### config.mk
export PLATFORM = ihp-sg13g2
export DESIGN_NAME = bcd_display_driver
export DESIGN_NICKNAME = d
export VERILOG_FILES = /design/src/rtl/bcd_pkg.sv /design/src/rtl/bcd_to_seg7.sv /design/src/rtl/bcd_display_driver.sv
export SDC_FILE = /design/constraint.sdc
export NUM_CORES = 1
export LEC_CHECK = 0
export ABC_CLOCK_PERIOD_IN_PS = 1600
export BUFFER_PORTS_ARGS = -buffer_cell sg13g2_buf_2
export CAP_MARGIN = 30
export CORE_MARGIN = 18
export CORE_UTILIZATION = 60
export CTS_CLUSTER_SIZE = 4
export DETAILED_ROUTE_END_ITERATION = 6
export PLACE_DENSITY = 0.89
export SYNTH_ARGS = -nofsm -noshare
export SYNTH_HDL_FRONTEND = slang
export SYNTH_SLANG_ARGS = --single-unit
### constraint.sdc
create_clock -name clk -period 1.6 [get_ports clk]
set_input_delay 0.08 -clock clk [delete_from_list [all_inputs] [get_ports clk]]
set_output_delay 0.08 -clock clk [all_outputs]
set_load 0.03 [all_outputs]
### src/rtl/bcd_pkg.sv
// Shared constants for the BCD display path: active-high gfedcba segment
// patterns for 0-9, the error glyph 'E', a blank pattern and the BCD limit.
package bcd_pkg;

  localparam logic [6:0] SEG_0     = 7'h3F;
  localparam logic [6:0] SEG_1     = 7'h06;
  localparam logic [6:0] SEG_2     = 7'h5B;
  localparam logic [6:0] SEG_3     = 7'h4F;
  localparam logic [6:0] SEG_4     = 7'h66;
  localparam logic [6:0] SEG_5     = 7'h6D;
  localparam logic [6:0] SEG_6     = 7'h7D;
  localparam logic [6:0] SEG_7     = 7'h07;
  localparam logic [6:0] SEG_8     = 7'h7F;
  localparam logic [6:0] SEG_9     = 7'h6F;
  localparam logic [6:0] SEG_E     = 7'h79;
  localparam logic [6:0] SEG_BLANK = 7'h00;

  localparam logic [3:0] BCD_MAX   = 4'd9;

endpackage

### src/rtl/bcd_to_seg7.sv
// Combinational 4-bit digit to active-high gfedcba segment decoder.
// Codes above 9 are not BCD and render as 'E'.
module bcd_to_seg7
  import bcd_pkg::*;
(
  input  logic [3:0] digit_i,
  output logic [6:0] seg_o
);

  always_comb begin
    seg_o = SEG_E;
    case (digit_i)
      4'd0: seg_o = SEG_0;
      4'd1: seg_o = SEG_1;
      4'd2: seg_o = SEG_2;
      4'd3: seg_o = SEG_3;
      4'd4: seg_o = SEG_4;
      4'd5: seg_o = SEG_5;
      4'd6: seg_o = SEG_6;
      4'd7: seg_o = SEG_7;
      4'd8: seg_o = SEG_8;
      4'd9: seg_o = SEG_9;
      default: seg_o = SEG_E;
    endcase
  end

endmodule

### src/rtl/bcd_display_driver.sv
// Time-multiplexed 7-segment driver for a packed BCD word with a one-entry,
// frame-synchronised pending buffer. LEADING_ZERO_BLANK_EN blanks leading zeros.
module bcd_display_driver
  import bcd_pkg::*;
#(
  parameter int NUM_DIGITS     = 2,
  parameter int REFRESH_DIV    = 4,
  parameter int SEG_ACTIVE_LOW = 0
) (
  input  logic                    clk,
  input  logic                    rst,
  input  logic                    in_valid,
  input  logic [4*NUM_DIGITS-1:0] in_digits,
  output logic                    in_ready,
  output logic [6:0]              seg,
  output logic [NUM_DIGITS-1:0]   an,
  output logic                    err
);

  localparam int DIV_W = (REFRESH_DIV > 1) ? $clog2(REFRESH_DIV) : 1;
  localparam int IDX_W = (NUM_DIGITS > 1) ? $clog2(NUM_DIGITS) : 1;
  localparam logic [6:0]            SEG_POL = (SEG_ACTIVE_LOW != 0) ? 7'h7F : 7'h00;
  localparam logic [NUM_DIGITS-1:0] AN_POL  = (SEG_ACTIVE_LOW != 0) ? '1 : '0;

  logic [DIV_W-1:0]        div_cnt_q, div_cnt_d;
  logic [IDX_W-1:0]        digit_idx_q, digit_idx_d;
  logic [4*NUM_DIGITS-1:0] disp_q, disp_d;
  logic [4*NUM_DIGITS-1:0] pend_q, pend_d;
  logic                    pend_vld_q, pend_vld_d;
  logic [6:0]              seg_q, seg_d;
  logic [NUM_DIGITS-1:0]   an_q, an_d;
  logic                    err_q, err_d;

  logic                    last_div, last_digit, frame_end;
  logic [3:0]              digit_arr [NUM_DIGITS];
  logic [NUM_DIGITS-1:0]   digit_bad;
  logic [NUM_DIGITS-1:0]   blank_mask;
  logic [NUM_DIGITS-1:0]   an_onehot;
  logic [3:0]              cur_digit;
  logic [6:0]              dec_seg;

  assign last_div   = (div_cnt_q == DIV_W'(REFRESH_DIV - 1));
  assign last_digit = (digit_idx_q == IDX_W'(NUM_DIGITS - 1));
  assign frame_end  = last_div && last_digit;
  assign in_ready   = !pend_vld_q;

  always_comb begin
    div_cnt_d   = last_div ? '0 : div_cnt_q + DIV_W'(1);
    digit_idx_d = digit_idx_q;
    if (last_div) begin
      digit_idx_d = last_digit ? '0 : digit_idx_q + IDX_W'(1);
    end
  end

  // The shown word only changes on frame_end, so a frame never mixes two words.
  always_comb begin
    disp_d     = disp_q;
    pend_d     = pend_q;
    pend_vld_d = pend_vld_q;
    if (frame_end) begin
      if (pend_vld_q) begin
        disp_d     = pend_q;
        pend_vld_d = 1'b0;
      end else if (in_valid) begin
        disp_d = in_digits;
      end
    end else if (in_valid && !pend_vld_q) begin
      pend_d     = in_digits;
      pend_vld_d = 1'b1;
    end
  end

  for (genvar gi = 0; gi < NUM_DIGITS; gi++) begin : g_digit
    assign digit_arr[gi] = disp_q[4*gi +: 4];
    assign digit_bad[gi] = (disp_q[4*gi +: 4] > BCD_MAX);
    assign an_onehot[gi] = (digit_idx_q == IDX_W'(gi));
  end

`ifdef LEADING_ZERO_BLANK_EN
  // Walk from the MS digit down; the run of zeros ends at the first non-zero.
  logic zero_run;
  always_comb begin
    zero_run   = 1'b1;
    blank_mask = '0;
    for (int k = NUM_DIGITS - 1; k >= 0; k--) begin
      zero_run      = zero_run && (digit_arr[k] == 4'd0);
      blank_mask[k] = zero_run && (k != 0);
    end
  end
`else
  assign blank_mask = '0;
`endif

  assign cur_digit = digit_arr[digit_idx_q];

  bcd_to_seg7 u_dec (
    .digit_i (cur_digit),
    .seg_o   (dec_seg)
  );

  always_comb begin
    seg_d = (blank_mask[digit_idx_q] ? SEG_BLANK : dec_seg) ^ SEG_POL;
    an_d  = an_onehot ^ AN_POL;
    err_d = |digit_bad;
  end

  always_ff @(posedge clk) begin
    if (rst) begin
      div_cnt_q   <= '0;
      digit_idx_q <= '0;
      disp_q      <= '0;
      pend_q      <= '0;
      pend_vld_q  <= 1'b0;
      seg_q       <= SEG_BLANK ^ SEG_POL;
      an_q        <= AN_POL;
      err_q       <= 1'b0;
    end else begin
      div_cnt_q   <= div_cnt_d;
      digit_idx_q <= digit_idx_d;
      disp_q      <= disp_d;
      pend_q      <= pend_d;
      pend_vld_q  <= pend_vld_d;
      seg_q       <= seg_d;
      an_q        <= an_d;
      err_q       <= err_d;
    end
  end

  assign seg = seg_q;
  assign an  = an_q;
  assign err = err_q;

endmodule

==> results of run 1 <==
## sequential cells by signal, summed over array words and instances, names as in the netlist
register,flops
an,2
digit_idx_q,1
disp_q,8
div_cnt_q,2
err,1
pend_q,8
pend_vld_q,1
seg,7
## cell families after synthesis
logic type | after synthesis
flops | 30
other cells | 1
mux | 20
simple gates | 60
buf+inv | 7
compound gates | 13
xor+xnor | 3
## placed cells by master (no fill, tap or decap), types with 2 or more instances in the layout
cell and instances:
mux2_2 4, a21oi_1 6, xnor2_1 2, buf_2 30, tiehi 30, o21ai_1 5, nor2b_1 12, dfrbpq_1 30
nand3_1 2, inv_1 2, nor3_1 12, mux2_1 16, nand2_1 4, buf_1 6, nor2_1 24, nand2b_1 2
## cells in the mapped netlist
master    instances
nor2_2            1
buf_4             1
xor2_1            1
or2_1             1
o21ai_1           5
a21oi_1           6
buf_8             3
inv_4             1
mux2_2            4
a221oi_1          1
nor3_1           12
nand3_1           2
buf_1             2
nor2b_1          12
nand2_1           4
nand2b_2          1
nor2_1           24
nand2b_1          2
a21o_1            1
tiehi             1
dfrbpq_1         30
xnor2_1           2
mux2_1           16
and3_1            1
## tightest hold or removal path: stages
cell,delay (ns)
buf_2,0.06
mux2_1,0.10
nor2b_1,0.07
## final cells by class
class                   instances  share of cell area, %
clock buffers                   9                   2.65
repair buffers                 28                   8.11
clock inverters                 2                  0.353
flip-flops and latches         30                   47.6
tie cells                      30                   7.05
inverters                       1                  0.353
multi-input cells              96                   33.9
## per-layer routing
layer   vias to the layer above  global-route usage [%]  routed length (um)
Metal4                        0                   0.233                 181
Metal1                      570                       -                   -
Metal2                      447                    15.5                2050
Metal5                        -                       0                   0
Metal3                       29                    8.05                1550
## where the power goes
part / internal, W / switching, W
registers: 0.00104 / 0.0000122
logic: 0.0000597 / 0.0000568
clock network: 0.000114 / 0.000162
total: 0.00121 / 0.000231
## through the flow
stage	std cells	hold slack, ns	cell area, sq um	util, %	setup slack (ns)
floorplan	163	0.233	2840	-	0.746
global placement	184	0.222	2980	70.5	0.482
detailed placement	184	0.228	2980	70.5	0.413
CTS	196	0.0962	3090	73.0	0.395
global route	196	0.0716	3090	73.0	0.274
finish	196	0.108	3090	73.0	0.411
## worst max path at each step
| stage | startpoint | to | slack [ns] | depth (start not counted) |
|---|---|---|---|---|
| after floorplan | digit_idx_q$_SDFFE_PP0P_ | pend_q[0]$_SDFFE_PP0P_ | 0.75 | 5 |
| final | digit_idx_q$_SDFFE_PP0P_ | pend_q[7]$_SDFFE_PP0P_ | 0.41 | 4 |
| after global routing | div_cnt_q[0]$_SDFF_PP0_ | pend_q[7]$_SDFFE_PP0P_ | 0.27 | 4 |
| after CTS | digit_idx_q$_SDFFE_PP0P_ | pend_q[5]$_SDFFE_PP0P_ | 0.39 | 4 |
| after detailed placement | digit_idx_q$_SDFFE_PP0P_ | pend_q[5]$_SDFFE_PP0P_ | 0.41 | 4 |
| after global placement | div_cnt_q[0]$_SDFF_PP0_ | pend_q[7]$_SDFFE_PP0P_ | 0.48 | 4 |
## repair_timing
item | CTS | global route
endpoints found under the setup margin | 0 | 0
hold buffers | 1 | 0
hold endpoints to repair | 1 | 0
gates resized for setup | 0 | 0
==> results by group, run 1 <==
STA
  – RSZ-0062 raised after global routing: no
  – Max frequency: 841 MHz
  – Setup TNS: 0 ns
  – Fin Clk Skew: 0.0114 ns
  – Fin crit share: 74.3%
  – Final Hold Viols: 0
  – Min cycle time layout: 1.19 ns
  – Max-fanout violation count: 0
  – Worst-Margin Slew: 0.463 ns
  – Slew headroom: 81.5%
  – Final max-slew violation count: 0
  – Setup violations, final: 0

Power
  – Pwr Total: 0.00145 W
  – Leak: 85.7 nW
  – PwrDens: 468 nW/um^2
  – Peak VDD IR: 3880 uV

Finish
  – Share of cells above drive strength 1: 18.9%
  – Area Overhead vs Synth: 17.2%
  – Diode count: 0
  – Register area: 1470 sq um
  – Fillers: 195
  – Total Nets Final: 207
  – Multi-input logic area: 1050 sq um

Critical path
  – Crit Path Class: reg -> reg
  – Crit. End Element: register
  – Cell Chain, Critical Path: nand3_1 > nand3_1 > mux2_1 > nor2b_1
  – Largest stage delay on the critical path: 0.40 ns
  – CP bufs+invs: 0
  – Crit-path most repeated cell: nand3_1
  – Slowest library cell on the worst path: nand3_1
  – Crit-path max FO: 8
  – Data required time at the worst endpoint: 1.70 ns
  – Worst setup SP type: register
  – RR Startpoint: digit_idx_q$_SDFFE_PP0P_
  – FF-to-FF End: pend_q[7]$_SDFFE_PP0P_
  – Reg2Reg Depth: 4
  – Reg2reg setup slack: 0.41 ns
  – CP delay by family, top: simple AND/OR/NAND/NOR gates
  – Crit path DAT: 1.29 ns

Global route
  – Largest net degree at the start of global routing: 9
  – Initial antenna violation count: 0
  – Grt ovf: 0
  – First-pass GRT wire length: 6390 um
  – Vias in the first global route: 1111
  – Tot GR Track Use: 5.68%

Synthesis
  – Top cell type's share of synthesized area: 55.8%
  – Top post-synthesis cells by area: dfrbpq_1 (56%), mux2_1 (11%), nor2_1 (6.6%)
  – Largest family of logic cells by synthesized area: simple AND/OR/NAND/NOR gates
  – Simple-gate share of the synthesized area: 19.2%
  – Compound-Gate Fraction of Synth Area: 4.82%
  – Post-synth design cell area: 2630 sq um
  – Sequential element share of the synthesized area: 55.8%
  – Synth unique cells: 24
  – Post-Syn Area per Cell: 19.6 sq um
  – Leading area contributor after synthesis: dfrbpq_1
  – Post-synthesis xor/xnor area fraction: 1.65%
  – Multiplexer share of the synthesized area: 14.1%
  – Ys Warns: 1
  – Cells after synthesis: 134
  – Yosys reg bits: 30

Clock network
  – CTS Sinks: 30
  – Worst-path clk slew: 0.06 ns
  – Post-CTS Setup Bufs: 0
  – Maximum clock path buffer count: 2
  – H-tree levels: 3
  – CTS tree: done
  – Worst skew pair latency: 0.23 ns
  – CTS Buf Count: 9
  – Root Buffer Master: buf_2

Worst hold path
  – WHS Path Cells: 3
  – Hold_sp: in_digits[1]
  – Worst hold endpoint: pend_q[1]$_SDFFE_PP0P_
  – HP Class: in -> reg

Detailed routing
  – DRT antenna net count: 0
  – Via/cell ratio: 5.34
  – # DRC: 0
  – Vias: 1046
  – First DRT Iteration DRCs: 50
  – Initial DRT Pass Iterations: 4
  – DRT Wirelength: 3780 um
  – Average wire per standard cell: 19.3 um

Floorplan
  – Placeable Area: 4230 sq um
  – I/O Pins: 22
  – Die ar.: 10500 sq um
  – Initial core utilization: 62.3%
  – FP Rows: 17
  – Die height: 102 um
  – Num tapcells: 0
  – Die Wd: 102 um

Run status
  – Status: complete, no violations

Flow run
  – Max-Cap Viols: 0

Placed design
  – Final GP Congestion: 0.469
  – DP Wirelength: 2950 um
  – Port buffer count: 21
Power figures use the tool's default switching activity.
==> run 2: changes to the inputs <==
--- a/config.mk
+++ b/config.mk
@@ -5,14 +5,14 @@
 export SDC_FILE = /design/constraint.sdc
 export NUM_CORES = 1
 export LEC_CHECK = 0
-export ABC_CLOCK_PERIOD_IN_PS = 1600
+export ABC_CLOCK_PERIOD_IN_PS = 1100
 export BUFFER_PORTS_ARGS = -buffer_cell sg13g2_buf_2
 export CAP_MARGIN = 30
 export CORE_MARGIN = 18
-export CORE_UTILIZATION = 60
+export CORE_UTILIZATION = 56
 export CTS_CLUSTER_SIZE = 4
 export DETAILED_ROUTE_END_ITERATION = 6
-export PLACE_DENSITY = 0.89
+export PLACE_DENSITY = 0.84
 export SYNTH_ARGS = -nofsm -noshare
 export SYNTH_HDL_FRONTEND = slang
 export SYNTH_SLANG_ARGS = --single-unit
==> constraint.sdc (replaced) <==
create_clock -name clk -period 1.1 [get_ports clk]
set_input_delay 0.055 -clock clk [delete_from_list [all_inputs] [get_ports clk]]
set_output_delay 0.055 -clock clk [all_outputs]
set_load 0.03 [all_outputs]
==> results by group, run 2 (synthesis gave the netlist of run 1 again) <==
Clock network
  – Worst-path clk slew: 0.05 ns (about the same)
  – Maximum clock path buffer count: 2 (unchanged)
  – CTS Buf Count: 9 (unchanged)
  – CTS tree: done
  – Root Buffer Master: buf_2
  – Worst skew pair latency: 0.22 ns (about the same)
  – CTS Sinks: 30 (unchanged)
  – H-tree levels: 3 (unchanged)

Detailed routing
  – Via/cell ratio: 5.48 (+2.6%)
  – DRT Wirelength: 4030 um (+6.6%)
  – Vias: 1095 (+4.7%)
  – Initial DRT Pass Iterations: 4 (unchanged)
  – # DRC: 0 (unchanged)
  – First DRT Iteration DRCs: 90 (+80%)
  – DRT antenna net count: 0 (unchanged)
  – Average wire per standard cell: 20.2 um (+4.5%)

Critical path
  – Reg2Reg Depth: 5 (+1)
  – Crit. End Element: register
  – FF-to-FF End: seg[4]$_SDFF_PP0_
  – Crit path DAT: 1.08 ns (-0.21 ns)
  – Reg2reg setup slack: 0.10 ns (-0.31 ns)
  – RR Startpoint: digit_idx_q$_SDFFE_PP0P_
  – Crit-path max FO: 8 (unchanged)
  – Data required time at the worst endpoint: 1.18 ns (-0.52 ns)
  – Worst setup SP type: register
  – Critical Path Source: digit_idx_q$_SDFFE_PP0P_
  – Crit Path Class: reg -> reg
  – Worst setup endpoint: seg[4]$_SDFF_PP0_

Floorplan
  – Die ar.: 10900 sq um (+4.6%)
  – Initial core utilization: 60.1% (-2.2 points)
  – Num tapcells: 0 (unchanged)
  – Die Wd: 105 um (+2.3%)
  – Die height: 105 um (+2.3%)
  – I/O Pins: 22 (unchanged)
  – FP Rows: 17 (unchanged)
  – Placeable Area: 4380 sq um (+3.6%)

Power
  – Leak: 96.3 nW (+12%)
  – Peak VDD IR: 2960 uV (-24%)
  – PwrDens: 674 nW/um^2 (+44%)

Run status
  – Status: complete, no violations

Global route
  – Tot GR Track Use: 5.68% (about the same)
  – Vias in the first global route: 1107 (-0.36%)
  – Initial antenna violation count: 0 (unchanged)
  – Grt ovf: 0 (unchanged)
  – Largest net degree at the start of global routing: 9 (unchanged)
  – First-pass GRT wire length: 6680 um (+4.5%)

Placed design
  – Final GP Congestion: 0.468 (-0.19%)
  – Cells after DPL: 187 (+1.6%)
  – DP Wirelength: 3080 um (+4.3%)
  – Port buffer count: 21 (unchanged)
  – Placed Instance Area: 3000 sq um (+0.79%)

Flow run
  – Max-Cap Viols: 0 (unchanged)

Finish
  – Layout Cells excl Fill: 200 (+2.0%)
  – Share of cells above drive strength 1: 20.5% (+1.6 points)
  – Commonest cells after routing, fill and taps aside: buf_2 (31), dfrbpq_1 (30), tiehi (30)
  – Diode count: 0 (unchanged)
  – Finished Cell Area: 3140 sq um (+1.7%)
  – Commonest non-fill, non-tap cell in the layout: buf_2
  – Area Overhead vs Synth: 19.2%
  – Total Nets Final: 211 (+1.9%)

STA
  – Min cycle time layout: 0.999 ns (-0.190 ns)
  – Setup TNS: 0 ns (unchanged)
  – Setup violations, final: 0 (unchanged)
  – Fin Clk Skew: 0.00847 ns (-0.00290 ns)
  – Slew headroom: 91.5% (+10 points)
  – Final max-slew violation count: 0 (unchanged)
  – RSZ-0062 raised after global routing: no
  – Max frequency: 1000 MHz (+19%)
  – Fin crit share: 90.8% (+17 points)
  – Worst-Margin Slew: 0.212 ns (-0.251 ns)
  – Final Hold Viols: 0 (unchanged)
  – Max-fanout violation count: 0 (unchanged)

Worst hold path
  – HP Class: in -> reg
[run 2: cell count changes in the layout (fill, tap and decap cells not counted)]
cell and change:
nor3_2 +1, buf_4 +2, nor3_1 -1, buf_1 +1, buf_2 +1
[run 2: stage by stage]
stage / setup slack (ns) / total power, W / hold WS [ns] / utilization (%)
detailed placement: -0.0143 / 0.00172 / 0.236 / 68.5
global route: 0.0111 / 0.00219 / 0.0756 / 71.7
floorplan: 0.246 / 0.00169 / 0.208 / -
finish: 0.101 / 0.00211 / 0.0918 / 71.7
global placement: 0.0414 / 0.00172 / 0.233 / 68.5
CTS: 0.0471 / 0.00212 / 0.0803 / 71.4
[run 2: layer usage]
layer   routed length, um  global-route usage, %  part of all wire (%)  vias up
Metal5                  0                      0                     0        -
Metal2               2190                   15.7                    54      480
Metal1                  -                      -                     -      576
Metal3               1630                   7.71                    41       39
Metal4                208                  0.403                   5.2        0
[run 2: how the worst min path moves through the flow]
stage,start,to,slack [ns],depth (start not counted)
6_report,in_valid,pend_vld_q$_SDFFE_PP0P_,0.09,3
5_1_grt,in_digits[4],pend_q[4]$_SDFFE_PP0P_,0.08,3
4_1_cts,in_valid,pend_vld_q$_SDFFE_PP0P_,0.08,3
3_5_place_dp,rst,div_cnt_q[0]$_SDFF_PP0_,0.24,2
3_3_place_gp,rst,div_cnt_q[0]$_SDFF_PP0_,0.23,2
2_1_floorplan,rst,err$_SDFF_PP0_,0.21,2
[run 2: worst max-delay path, stage by stage, from the launching register on]
cell,delay (ns)
dfrbpq_1,0.20
buf_4,0.13
mux2_2,0.24
nand2b_1,0.08
nand2_1,0.07
a221oi_1,0.14
[run 2: repair_timing]
item                                    4_1_cts  5_1_grt
endpoints found under the setup margin       10        4
hold buffers                                  1        0
hold endpoints to repair                      2        0
gates resized for setup                       1        2
pin swaps                                     1        0
setup buffers                                 1        0
[run 2: area by class of cell]
cell class	count	area, sq um
clock buffer	9	81.6
clock inverter	2	10.9
fill	186	1240
inverter	1	10.9
multi-input combinational	96	1050
sequential	30	1470
tie	30	218
timing repair buffer	32	296
[run 2: power breakdown]
group / switching (W) / internal [W]
logic: 0.0000885 / 0.0000935
registers: 0.0000144 / 0.00151
clock network: 0.000238 / 0.000166
==> run 3: changes to the inputs <==
--- a/config.mk
+++ b/config.mk
@@ -5,14 +5,15 @@
 export SDC_FILE = /design/constraint.sdc
 export NUM_CORES = 1
 export LEC_CHECK = 0
+export ABC_AREA = 1
 export ABC_CLOCK_PERIOD_IN_PS = 1100
 export BUFFER_PORTS_ARGS = -buffer_cell sg13g2_buf_2
 export CAP_MARGIN = 30
 export CORE_MARGIN = 18
-export CORE_UTILIZATION = 56
+export CORE_UTILIZATION = 57
 export CTS_CLUSTER_SIZE = 4
 export DETAILED_ROUTE_END_ITERATION = 6
-export PLACE_DENSITY = 0.84
+export PLACE_DENSITY = 0.85
 export SYNTH_ARGS = -nofsm -noshare
 export SYNTH_HDL_FRONTEND = slang
 export SYNTH_SLANG_ARGS = --single-unit
==> results by group, run 3 <==
Synthesis
  – Sequential element share of the synthesized area: 51.0% (-4.8 points)
  – Synth unique cells: 20 (-17%)
  – Synth cell count leaders: dfrbpq_1 (30), nor2_1 (30), nand2_1 (25)
  – Leading area contributor after synthesis: dfrbpq_1
  – Top cell type's share of synthesized area: 51.0% (-4.8 points)
  – Simple-gate share of the synthesized area: 29.5% (+10 points)
  – Ys Warns: 1 (unchanged)
  – Primary FF master, synth: dfrbpq_1
  – Compound-Gate Fraction of Synth Area: 9.44% (+4.6 points)
  – Yosys reg bits: 30 (unchanged)
  – Post-synth design cell area: 2880 sq um (+9.5%)
  – Multiplexer share of the synthesized area: 0% (-14 points)
  – Post-synthesis xor/xnor area fraction: 0% (-1.7 points)
  – Largest family of logic cells by synthesized area: simple AND/OR/NAND/NOR gates
  – Cells after synthesis: 174 (+30%)
  – Post-Syn Area per Cell: 16.6 sq um (-16%)
  – Top post-synthesis cells by area: dfrbpq_1 (51%), nor2_1 (7.6%), a21oi_1 (7.6%)

Floorplan
  – Num tapcells: 0 (unchanged)
  – Die ar.: 11500 sq um (+4.9%)
  – Die Wd: 107 um (+2.4%)
  – Die height: 107 um (+2.4%)
  – FP Rows: 18 (+1)
  – Initial core utilization: 60.1% (about the same)
  – Placeable Area: 4800 sq um (+9.6%)
  – I/O Pins: 22 (unchanged)

STA
  – Setup ws final: 0.0935 ns (-0.00739 ns)
  – Min Hold Slack: 0.0481 ns (-0.0436 ns)
  – Setup TNS: 0 ns (unchanged)
  – Final Hold Viols: 0 (unchanged)
  – RSZ-0062 raised after global routing: no
  – Setup violations, final: 0 (unchanged)
  – Slew headroom: 86.6% (-5.0 points)
  – Fin Clk Skew: 0.00386 ns (-0.00461 ns)
  – Max-fanout violation count: 0 (unchanged)
  – Min cycle time layout: 1.01 ns (+0.00739 ns)
  – Fin crit share: 91.5% (+0.67 points)
  – Max frequency: 994 MHz (-0.73%)
  – Worst-Margin Slew: 0.337 ns (+0.125 ns)
  – Final max-slew violation count: 0 (unchanged)

Critical path
  – Crit Path Class: reg -> reg
  – Crit. End Element: register
  – Worst setup SP type: register
  – Crit path DAT: 1.09 ns (about the same)
  – Crit-path max FO: 8 (unchanged)
  – Data required time at the worst endpoint: 1.19 ns (about the same)

Finish
  – Area Overhead vs Synth: 15.4%
  – Commonest cells after routing, fill and taps aside: nor2_1 (30), dfrbpq_1 (30), tiehi (30)
  – Share of cells above drive strength 1: 24.9% (+4.4 points)
  – Fillers: 243 (+31%)
  – Diode count: 0 (unchanged)
  – Total Nets Final: 248 (+18%)

Global route
  – Tot GR Track Use: 5.75% (+0.065 points)
  – Largest net degree at the start of global routing: 9 (unchanged)
  – Grt ovf: 0 (unchanged)
  – Vias in the first global route: 1218 (+10%)
  – First-pass GRT wire length: 6900 um (+3.3%)
  – Initial antenna violation count: 0 (unchanged)

Clock network
  – Maximum clock path buffer count: 2 (unchanged)
  – Post-cts resize count: 0 (-1)
  – CTS tree: done
  – Root Buffer Master: buf_4
  – Post-CTS Setup Bufs: 0 (-1)
  – Worst-path clk slew: 0.04 ns (about the same)
  – H-tree levels: 3 (unchanged)
  – CTS Buf Count: 9 (unchanged)
  – Worst skew pair latency: 0.21 ns (about the same)
  – Post-CTS Hold Buffers: 1 (unchanged)
  – CTS Sinks: 30 (unchanged)

Detailed routing
  – DRT antenna net count: 0 (unchanged)
  – DRT Wirelength: 4050 um (+0.45%)
  – Routed length on Metal2: 2310 um (+5.5%)
  – Via/cell ratio: 5.00 (-8.8%)
  – WL Metal4: 68 um (-67%)
  – Vias: 1184 (+8.1%)
  – DR WL Metal3: 1670 um (+2.4%)
  – First DRT Iteration DRCs: 68 (-24%)
  – # DRC: 0 (unchanged)
  – Average wire per standard cell: 17.1 um (-15%)
  – Initial DRT Pass Iterations: 4 (unchanged)

Power
  – PwrDens: 679 nW/um^2 (+0.87%)
  – Peak VDD IR: 11500 uV (+290%)
  – Leak: 107 nW (+11%)

Flow run
  – Max-Cap Viols: 0 (unchanged)

Run status
  – Status: complete, no violations

Worst hold path
  – HP Class: in -> reg

Placed design
  – Final GP Congestion: 0.470 (+0.51%)
  – Port buffer count: 21 (unchanged)
  – DP Wirelength: 3250 um (+5.3%)
  – Place WS: 0.114 ns (+0.129 ns)
run 3: changes by cell type in the layout (fill, tap and decap cells not counted), sizes merged, moves of 2 or more:
cell / delta
mux2: -20
nor2: +9
xnor2: -2
nand2b: +5
inv: +13
nor3: -2
a21oi: +18
nor2b: -4
nand2: +25
run 3: critical path: stages, from the launching register on:
cell	delay [ns]
dfrbpq_1	0.25
inv_8	0.05
nor2_2	0.05
inv_1	0.04
nand3_1	0.29
nor2_1	0.15
nor3_2	0.06
run 3: final timing paths:
check	start	end	slack, ns	cells after the start
worst max-delay path	digit_idx_q$_SDFFE_PP0P_	pend_q[2]$_SDFFE_PP0P_	0.09	6
worst min register to register	div_cnt_q[0]$_SDFF_PP0_	div_cnt_q[0]$_SDFF_PP0_	0.27	1
worst max register to register	digit_idx_q$_SDFFE_PP0P_	pend_q[2]$_SDFFE_PP0P_	0.09	6
worst min-delay path	in_digits[4]	pend_q[4]$_SDFFE_PP0P_	0.05	3
run 3: cells by family (layout without fill, tap and decap cells):
family	after synthesis	in the layout
simple gates	91	91
compound gates	30	30
flops	30	30
buf+inv	22	56
other cells	1	30
run 3: power breakdown:
part / internal (W) / switching, W / total, W
registers: 0.00152 / 0.0000158 / 0.00154
clock network: 0.000303 / 0.000244 / 0.000547
logic: 0.0000751 / 0.0000997 / 0.000175
total: 0.00190 / 0.000359 / 0.00226
run 3: layer usage:
metal | part of all wire (%) | up-vias | track usage [%]
Metal5 | 0 | - | 0
Metal4 | 1.7 | 0 | 0
Metal3 | 41 | 16 | 8.66
Metal2 | 57 | 496 | 15.1
Metal1 | - | 672 | -
run 3: area by class of cell:
class | instances | area [sq um] | share of cell area (%)
flip-flops and latches | 30 | 1470 | 44.2
multi-input cells | 121 | 1120 | 33.7
tie cells | 30 | 218 | 6.54
inverters | 14 | 103 | 3.11
clock buffers | 9 | 131 | 3.93
clock inverters | 2 | 10.9 | 0.327
repair buffers | 31 | 274 | 8.23
run 3: per-stage QoR:
step | cells | power [W] | util [%] | instance area (sq um)
after global placement | 225 | 0.00172 | 66.0 | 3170
after detailed placement | 225 | 0.00172 | 66.0 | 3170
after global routing | 237 | 0.00236 | 69.3 | 3330
after floorplan | 203 | 0.00170 | - | 3090
final | 237 | 0.00226 | 69.3 | 3330
after CTS | 237 | 0.00228 | 69.3 | 3330
